`config.mk`:
```
export PLATFORM = ihp-sg13g2
export DESIGN_NAME = ex_ctrl_stage
export DESIGN_NICKNAME = d
export VERILOG_FILES = /design/src/rtl/pipe_pkg.sv /design/src/rtl/branch_cond.sv /design/src/rtl/ex_ctrl_stage.sv
export SDC_FILE = /design/constraint.sdc
export NUM_CORES = 1
export LEC_CHECK = 0
export BUFFER_PORTS_ARGS = -buffer_cell sg13g2_buf_2
export CAP_MARGIN = 20
export CORE_MARGIN = 22
export CORE_UTILIZATION = 48
export DETAILED_ROUTE_END_ITERATION = 10
export PLACE_DENSITY = 0.91
export SYNTH_ARGS = -nofsm -noshare
export SYNTH_HDL_FRONTEND = slang
export SYNTH_HIERARCHICAL = 1
export SYNTH_SLANG_ARGS = --single-unit
```
`constraint.sdc`:
```
create_clock -name clk -period 1.5 [get_ports clk]
set_clock_uncertainty 0.1 [all_clocks]
set_input_delay 0.075 -clock clk [delete_from_list [all_inputs] [get_ports clk]]
set_output_delay 0.075 -clock clk [all_outputs]
set_load 0.1 [all_outputs]
```
`src/rtl/pipe_pkg.sv`:
```
// Shared pipeline encodings: PC source select, opcodes, branch funct3 codes
// and the packed E-stage control record.
package pipe_pkg;

  typedef enum logic [1:0] {
    PcSrcPlus4 = 2'b00,
    PcSrcImm   = 2'b01,
    PcSrcAlu   = 2'b10
  } pc_src_e;

  localparam logic [6:0] OpcJalr   = 7'b1100111;
  localparam logic [6:0] OpcBranch = 7'b1100011;
  localparam logic [6:0] OpcJal    = 7'b1101111;
  localparam logic [6:0] OpcSystem = 7'b1110011;

  localparam logic [2:0] F3Beq  = 3'b000;
  localparam logic [2:0] F3Bne  = 3'b001;
  localparam logic [2:0] F3Blt  = 3'b100;
  localparam logic [2:0] F3Bge  = 3'b101;
  localparam logic [2:0] F3Bltu = 3'b110;
  localparam logic [2:0] F3Bgeu = 3'b111;

  typedef struct packed {
    logic       valid;
    logic       reg_write;
    logic [1:0] result_src;
    logic       mem_write;
    logic       jump;
    logic       branch;
    logic [1:0] alu_src_a;
    logic       alu_src_b;
    logic [4:0] alu_control;
    logic       csr;
    logic [2:0] funct3;
    logic [6:0] opcode;
  } ex_ctrl_t;

  localparam ex_ctrl_t ExBubble = '0;

endpackage

```
`src/rtl/branch_cond.sv`:
```
// Combinational branch-condition evaluation from the ALU flags of the
// instruction in E.
module branch_cond
  import pipe_pkg::*;
(
  input  logic [2:0] funct3_i,
  input  logic       n_flag_i,
  input  logic       z_flag_i,
  input  logic       c_flag_i,
  input  logic       v_flag_i,
  input  logic       branch_i,
  input  logic       valid_i,
  output logic       btaken_o
);

  always_comb begin
    btaken_o = 1'b0;
    if (branch_i && valid_i) begin
      // C is the no-borrow flag of a - b, so unsigned less-than is !C
      case (funct3_i)
        F3Beq:   btaken_o = z_flag_i;
        F3Bne:   btaken_o = !z_flag_i;
        F3Blt:   btaken_o = n_flag_i ^ v_flag_i;
        F3Bge:   btaken_o = !(n_flag_i ^ v_flag_i);
        F3Bltu:  btaken_o = !c_flag_i;
        F3Bgeu:  btaken_o = c_flag_i;
        default: btaken_o = 1'b0;
      endcase
    end
  end

endmodule

```
`src/rtl/ex_ctrl_stage.sv`:
```
// D->E control pipeline register with branch/jump resolution; a redirecting
// instruction flushes itself so the redirect lasts one cycle.
module ex_ctrl_stage
  import pipe_pkg::*;
(
  input  logic       clk,
  input  logic       n_rst,
  input  logic       RegWriteD,
  input  logic [1:0] ResultSrcD,
  input  logic       MemWriteD,
  input  logic       JumpD,
  input  logic       BranchD,
  input  logic [1:0] ALUSrcAD,
  input  logic       ALUSrcBD,
  input  logic [2:0] ImmSrcD,
  input  logic [4:0] ALUControlD,
  input  logic       csrD,
  input  logic [2:0] funct3D,
  input  logic [6:0] opcodeD,
  input  logic       StallE,
  input  logic       FlushE,
  input  logic       N_flag,
  input  logic       Z_flag,
  input  logic       C_flag,
  input  logic       V_flag,
  output logic       RegWriteE,
  output logic [1:0] ResultSrcE,
  output logic       MemWriteE,
  output logic       JumpE,
  output logic       BranchE,
  output logic [1:0] ALUSrcAE,
  output logic       ALUSrcBE,
  output logic [4:0] ALUControlE,
  output logic       csrE,
  output logic [2:0] funct3E,
  output logic [6:0] opcodeE,
  output logic       ValidE,
  output logic       BtakenE,
  output logic [1:0] PCSrcE,
  output logic       RedirectE
);

  ex_ctrl_t e_q, e_d;
  pc_src_e  pc_src;
  logic     unused_imm_src;

  // Immediate select is consumed in D; it never enters the E register
  assign unused_imm_src = ^ImmSrcD;

  always_comb begin
    e_d = e_q;
    if (FlushE || RedirectE) begin
      e_d = ExBubble;
    end else if (!StallE) begin
      e_d.valid       = 1'b1;
      e_d.reg_write   = RegWriteD;
      e_d.result_src  = ResultSrcD;
      e_d.mem_write   = MemWriteD;
      e_d.jump        = JumpD;
      e_d.branch      = BranchD;
      e_d.alu_src_a   = ALUSrcAD;
      e_d.alu_src_b   = ALUSrcBD;
      e_d.alu_control = ALUControlD;
      e_d.csr         = csrD;
      e_d.funct3      = funct3D;
      e_d.opcode      = opcodeD;
    end
  end

  always_ff @(posedge clk or negedge n_rst) begin
    if (!n_rst) begin
      e_q <= ExBubble;
    end else begin
      e_q <= e_d;
    end
  end

  branch_cond u_branch_cond (
    .funct3_i (e_q.funct3),
    .n_flag_i (N_flag),
    .z_flag_i (Z_flag),
    .c_flag_i (C_flag),
    .v_flag_i (V_flag),
    .branch_i (e_q.branch),
    .valid_i  (e_q.valid),
    .btaken_o (BtakenE)
  );

  always_comb begin
    pc_src = PcSrcPlus4;
    if (e_q.valid && e_q.jump) begin
      pc_src = (e_q.opcode == OpcJalr) ? PcSrcAlu : PcSrcImm;
    end else if (BtakenE) begin
      pc_src = PcSrcImm;
    end
  end

  assign PCSrcE      = pc_src;
  assign RedirectE   = (pc_src != PcSrcPlus4);

  assign ValidE      = e_q.valid;
  assign RegWriteE   = e_q.reg_write;
  assign ResultSrcE  = e_q.result_src;
  assign MemWriteE   = e_q.mem_write;
  assign JumpE       = e_q.jump;
  assign BranchE     = e_q.branch;
  assign ALUSrcAE    = e_q.alu_src_a;
  assign ALUSrcBE    = e_q.alu_src_b;
  assign ALUControlE = e_q.alu_control;
  assign csrE        = e_q.csr;
  assign funct3E     = e_q.funct3;
  assign opcodeE     = e_q.opcode;

endmodule
```
==> results of run 1 <==
==> worst paths after layout <==
check	cells after the start	from	endpoint	slack [ns]
worst max register to register	8	funct3E[1]$_DFFE_PN0P_	opcodeE[6]$_DFFE_PN0P_	0.17
worst min register to register	2	ValidE$_DFFE_PN0P_	ValidE$_DFFE_PN0P_	0.24
min in group asynchronous	2	n_rst	RegWriteE$_DFFE_PN0P_	0.37
max in group asynchronous	3	n_rst	opcodeE[1]$_DFFE_PN0P_	0.64
worst max-delay path	7	funct3E[0]$_DFFE_PN0P_	PCSrcE[0]	0.14
worst min-delay path	4	ALUControlD[2]	ALUControlE[2]$_DFFE_PN0P_	0.02
==> flip-flops by register name, summed over array words and instances (netlist names), 2 cells and up <==
signal / flops
opcodeE: 7
ALUControlE: 5
funct3E: 3
ALUSrcAE: 2
ResultSrcE: 2
==> per-stage QoR <==
| stage | cells | setup slack (ns) |
|---|---|---|
| 6_report | 210 | 0.141 |
| 3_5_place_dp | 202 | 0.180 |
| 5_1_grt | 210 | 0.0385 |
| 2_1_floorplan | 132 | -0.368 |
| 4_1_cts | 209 | 0.136 |
| 3_3_place_gp | 202 | 0.203 |
==> timing repair <==
item	4_1_cts	5_1_grt
resized for setup	0	0
hold endpoints to repair	0	3
endpoints found under the setup margin	0	0
hold buffers	0	1
==> Yosys cell counts (all sizes together) <==
library cell / count / area share (%)
or3: 1 / 0.53
buf: 9 / 7.7
nand3: 2 / 0.76
o21ai: 2 / 0.76
nor2: 26 / 11
a21oi: 28 / 11
dfrbpq: 26 / 53
nor4: 1 / 0.91
inv: 2 / 0.45
nor2b: 25 / 9.4
nand2b: 3 / 1.4
nand4: 1 / 0.45
nand3b: 2 / 1.1
nand2: 2 / 0.60
xnor2: 2 / 1.2
==> critical path: stages (launching register included) <==
cell and delay (ns):
dfrbpq_2 0.22, xnor2_1 0.10, xnor2_1 0.11, nand3b_1 0.11, a21oi_2 0.10, a21oi_2 0.07
nor2_2 0.06, buf_2 0.22
==> kinds of logic after synthesis <==
kind of cell              synth area share, %
AOI/OAI and AO/OA                        11.6
xor gates and xnor gates                 1.21
buffers and inverters                    8.16
DFF                                      53.1
and+or+nand+nor                          26.0
==> layer usage <==
| layer | track usage, % | wire length, um | part of all wire (%) |
|---|---|---|---|
| Metal2 | 14.7 | 2820 | 56 |
| Metal3 | 8.34 | 2160 | 43 |
| Metal4 | 0 | 15 | 0.30 |
| Metal5 | 0 | 0 | 0 |
==> cell type report <==
type	instances	share of cell area [%]
Clock inverter	2	0.355
Clock buffer	5	2.37
Multi-Input combinational cell	95	31.4
Inverter	2	0.533
Timing Repair Buffer	80	23.1
Sequential cell	26	42.2
==> power breakdown <==
part	switching, mW	internal [mW]
Combinational	0.223	0.0914
Clock	0.139	0.127
Sequential	0.0189	0.987
==> impl_table.tex, run 1 <==
\begin{tabular}{lr}
\hline
Metric & Value \\
\hline
\multicolumn{2}{l}{\textbf{Finish}} \\
Final net count & 246 \\
Final core utilization & 63.8\% \\
Area overhead of the layout relative to synthesis & 27.7\% \\
Commonest non-fill, non-tap cells in the layout & buf\_2, nor2\_2, nor2b\_1, a21oi\_1, dfrbpq\_1 \\
Antenna Diode Count & 0 \\
Most common cell after layout, fill and taps aside & buf\_2 \\
Fraction of final layout cells with drive strength greater than 1 & a little over half \\
Multi-input gate area in the final layout & approximately 960 um\^{}2 \\
Number of fill cells in the layout & 257 \\
Area taken by flip-flops and latches & approximately 0.0013 mm\^{}2 \\
Final design area excluding fillers & about 0.0031 mm\^{}2 \\
\multicolumn{2}{l}{\textbf{Clock network}} \\
Inserted Clock Buffers & 5 \\
Post-CTS Setup Repair Bufs & 0 \\
Maximum number of buffers from clock root to sink & 2 \\
Clk sink count & 26 \\
Reg clk slew, reported paths & 0.05 ns \\
Total number of H-tree levels & 2 \\
Source-to-sink clock delay at the later pin of the worst-skew pair & roughly 0.19 ns \\
Clock tree from TritonCTS & built \\
Clock Tree Root & buf\_4 \\
\multicolumn{2}{l}{\textbf{Logic synthesis}} \\
Number of flip-flops and latches in the synthesized netlist & 26 \\
Netlist area before placement & between 0.002 and 0.0025 mm\^{}2 \\
Number of warnings issued by yosys & 4 \\
Sequential cell area fraction in the yosys report & a little over half \\
Post-Synthesis Cells & 132 \\
Count of different cell masters after synthesis & 21 \\
Average footprint of a synthesized cell & $\sim$18 um\^{}2 \\
Net count after synthesis & 168 \\
\multicolumn{2}{l}{\textbf{Global routing}} \\
Wire length of the first global-routing pass & 7550 um \\
Largest net degree at the start of global routing & 9 \\
Combined global-route utilization of all metal layers & roughly 5.6\% \\
Antenna violations before repair & 0 \\
Vias in the first global route & between 1000 and 1500 \\
GRT Residual Overflow & 0 \\
\multicolumn{2}{l}{\textbf{Timing}} \\
Final Hold Fails & 0 \\
Worst slew pin tran & roughly 0.22 ns \\
Crit share post-route & slightly above 90\% \\
Slew Viols, Final & 0 \\
Summed negative setup slack over all endpoints & 0 ns \\
Maximum operating frequency & approximately 0.74 GHz \\
Minimum hold slack & 0.0209 ns \\
Rel. slew slack & 91.2\% \\
Number of max-fanout violations in the final report & 0 \\
RSZ-0062 raised after global routing & no \\
Min Clock Period, post-route & 1.36 ns \\
Count of final setup violators & 0 \\
\multicolumn{2}{l}{\textbf{Drt}} \\
DR vias/cell & about 4.9 \\
Average wire length per cell after detail routing & roughly 24 um \\
Iteration count of the initial detailed-routing pass & 4 \\
DRT Wirelength & $\sim$5000 um \\
Number of DRC markers after the initial detailed-route iteration & 32 \\
DRC & 0 \\
Number of nets with antenna violations after routing & 0 \\
Overall via count from detail\_route & roughly 1000 \\
\multicolumn{2}{l}{\textbf{Worst setup path}} \\
Worst Path Arrival & roughly 1.2 ns \\
Crit Path Category & flip-flop to output pin \\
Top fanout value on the critical path & 5 \\
Kind of capture point of the worst setup path & output pin \\
Worst Path Required & around 1.3 ns \\
Element type at the critical path start & flip-flop \\
\multicolumn{2}{l}{\textbf{Floorplan}} \\
Area of the placeable core & 0.00480 mm\^{}2 \\
Number of standard-cell rows in the floorplan & 18 \\
DIE WIDTH & approximately 110 um \\
Height of the die & approximately 110 um \\
Total I/O pin count & 66 \\
Tapcells inserted & 0 \\
Die area & roughly 0.013 mm\^{}2 \\
Initial Utilization & 50.0\% \\
\multicolumn{2}{l}{\textbf{Power}} \\
Leakage & around 130 nW \\
Post-layout total power & $\sim$1.6 mW \\
Peak supply drop & 5140 uV \\
Power density over cell area & just over 500 mW/mm\^{}2 \\
\multicolumn{2}{l}{\textbf{Placed design}} \\
IO buf count & 62 \\
GP Congestion & 0.532 \\
HPWL reported at the end of detailed placement & about 4200 um \\
Area after detailed placement & 0.00296 mm\^{}2 \\
\multicolumn{2}{l}{\textbf{Flow run}} \\
Max-cap violation count & 0 \\
\multicolumn{2}{l}{\textbf{Hold path}} \\
Min-Delay Path Class & input port to flip-flop \\
\multicolumn{2}{l}{\textbf{Status}} \\
Outcome & complete, no violations \\
\hline
\end{tabular}
(Power assumes the default switching activity.)
==> run 2, diff against run 1 <==
CORE_ASPECT_RATIO = 1.25   (was unset)
==> run 2 against run 1 <==
  * Fmax grew 0.20%
  * Count of clock-buffer cells in the layout is the same
  * Sequential power about the same
  * Register-to-register slack worse by 0.02 ns
  * Flip-flop and latch count unchanged
  * Hold slack about the same
  * Cell count fell by 0.95%
  * Sequential share of layout area up 0.23 points
  * Global-route usage decreased by 0.25 points
  * First-iteration DRC count grew 63%
  * Combinational power is essentially flat
  * Largest cell class unchanged
==> impl_table.tex, run 2 (same netlist as run 1, synthesis figures left out) <==
\begin{tabular}{lr}
\hline
Metric & Value \\
\hline
\multicolumn{2}{l}{\textbf{Status}} \\
Outcome & complete, no violations \\
\multicolumn{2}{l}{\textbf{Timing}} \\
Number of max-fanout violations in the final report & 0 \\
Count of final setup violators & 0 \\
RSZ-0062 raised after global routing & no \\
Min Clock Period, post-route & between 1 and 1.5 ns \\
Crit share post-route & 90.4\% \\
Slew Viols, Final & 0 \\
Maximum operating frequency & around 0.74 GHz \\
Rel. slew slack & 90.9\% \\
Worst slew pin tran & 0.227 ns \\
Setup WS post-layout & between 0.1 and 0.15 ns \\
Final Hold Fails & 0 \\
Minimum hold slack & around 0.021 ns \\
\multicolumn{2}{l}{\textbf{Clock network}} \\
Clock tree from TritonCTS & built \\
Inserted Clock Buffers & 5 \\
Source-to-sink clock delay at the later pin of the worst-skew pair & $\sim$0.19 ns \\
Clk sink count & 26 \\
Maximum number of buffers from clock root to sink & 2 \\
Post-cts gate resize count & 0 \\
Clock Tree Root & buf\_4 \\
Reg clk slew, reported paths & 0.04 ns \\
Total number of H-tree levels & 2 \\
\multicolumn{2}{l}{\textbf{Worst setup path}} \\
Worst Path Required & 1.32 ns \\
Top fanout value on the critical path & 5 \\
Kind of capture point of the worst setup path & output pin \\
Element type at the critical path start & flip-flop \\
Crit Path Category & flip-flop to output pin \\
Worst Path Arrival & about 1.2 ns \\
\multicolumn{2}{l}{\textbf{Finish}} \\
Final net count & around 240 \\
Most common cell after layout, fill and taps aside & buf\_2 \\
Cell Count, Final, Fillers Out & 208 \\
Final core utilization & between 60\% and 70\% \\
Fraction of final layout cells with drive strength greater than 1 & between 50\% and 60\% \\
Antenna Diode Count & 0 \\
Area overhead of the layout relative to synthesis & 27.0\% \\
Commonest non-fill, non-tap cells in the layout & buf\_2, nor2\_2, nor2b\_1, a21oi\_1, dfrbpq\_1 \\
Number of fill cells in the layout & between 200 and 300 \\
Number of flip-flops under the largest register name & 7 \\
\multicolumn{2}{l}{\textbf{Global routing}} \\
Metal2 Usage GRT & approximately 15\% \\
Largest net degree at the start of global routing & 9 \\
GR Layer Usage Metal4 & 0\% \\
Vias in the first global route & roughly 1100 \\
Antenna violations before repair & 0 \\
Metal3 track demand over resource & under 10\% \\
Wire length of the first global-routing pass & 7280 um \\
Busiest grt layer & Metal2 \\
GRT Residual Overflow & 0 \\
Combined global-route utilization of all metal layers & between 5 and 6\% \\
\multicolumn{2}{l}{\textbf{Floorplan}} \\
Total I/O pin count & 66 \\
Die area & about 0.013 mm\^{}2 \\
Height of the die & approximately 120 um \\
Number of standard-cell rows in the floorplan & 20 \\
DIE WIDTH & approximately 110 um \\
Tapcells inserted & 0 \\
Initial Utilization & 50.5\% \\
Area of the placeable core & 0.00475 mm\^{}2 \\
\multicolumn{2}{l}{\textbf{Flow run}} \\
Max-cap violation count & 0 \\
\multicolumn{2}{l}{\textbf{Placed design}} \\
GP Congestion & $\sim$0.5 \\
IO buf count & 62 \\
Worst slack at placement & roughly 0.18 ns \\
HPWL reported at the end of detailed placement & roughly 4000 um \\
Total placed cells including tap cells & 200 \\
\multicolumn{2}{l}{\textbf{Drt}} \\
Number of nets with antenna violations after routing & 0 \\
DR vias/cell & $\sim$5.1 \\
DRT Wirelength & 4940 um \\
Average wire length per cell after detail routing & about 24 um \\
DRC & 0 \\
Overall via count from detail\_route & $\sim$1100 \\
Number of DRC markers after the initial detailed-route iteration & 52 \\
Iteration count of the initial detailed-routing pass & 4 \\
\multicolumn{2}{l}{\textbf{Power}} \\
Leakage & roughly 120 nW \\
Peak supply drop & around 3500 uV \\
Power density over cell area & a little over 500 mW/mm\^{}2 \\
\multicolumn{2}{l}{\textbf{Hold path}} \\
Min-Delay Path Class & input port to flip-flop \\
\hline
\end{tabular}
[run 2: area by class of cell]
| cell class | instances | area [um^2] | area share, % |
|---|---|---|---|
| Multi-Input combinational cell | 95 | 963 | 31.6 |
| Timing Repair Buffer | 78 | 691 | 22.7 |
| Inverter | 2 | 16.3 | 0.536 |
| Clock buffer | 5 | 72.6 | 2.38 |
| Sequential cell | 26 | 1290 | 42.4 |
| Clock inverter | 2 | 10.9 | 0.357 |
[run 2: timing repair]
action | CTS | global route
setup buffers | 0 | 0
hold buffers | 1 | 0
endpoints found under the hold margin | 2 | 0
[run 2: critical path, cell delays in order (launching register included)]
cell and delay (ns):
dfrbpq_2 0.21, xnor2_1 0.10, xnor2_1 0.10, nand3b_1 0.12, a21oi_2 0.10, a21oi_2 0.07
nor2_2 0.06, buf_2 0.22
[run 2: power by group]
part	internal (mW)	switching, mW
registers	0.987	0.0182
clock network	0.127	0.138
logic	0.0901	0.224
[run 2: worst paths after layout]
path / from / to / slack [ns] / depth (start not counted)
setup reg to reg: funct3E[1]$_DFFE_PN0P_ / ALUControlE[2]$_DFFE_PN0P_ / 0.15 / 8
hold reg to reg: ValidE$_DFFE_PN0P_ / ValidE$_DFFE_PN0P_ / 0.24 / 2
hold / removal: BranchD / BranchE$_DFFE_PN0P_ / 0.02 / 4
min in group asynchronous: n_rst / ALUControlE[4]$_DFFE_PN0P_ / 0.34 / 2
max in group asynchronous: n_rst / opcodeE[1]$_DFFE_PN0P_ / 0.68 / 3
setup / recovery: funct3E[0]$_DFFE_PN0P_ / PCSrcE[0] / 0.14 / 7
[run 2: per-stage QoR]
stage               total power [mW]  area (um^2)  TNS [ns]
floorplan                       1.26         2460     -5.21
global placement                1.33         2950         0
detailed placement              1.33         2950         0
CTS                             1.60         3050         0
global route                    1.64         3050         0
finish                          1.58         3050         0
[run 2: routing by layer]
metal	vias up	wire length, um
Metal1	605	-
Metal5	-	0
Metal2	449	2960
Metal3	8	1910
Metal4	0	68
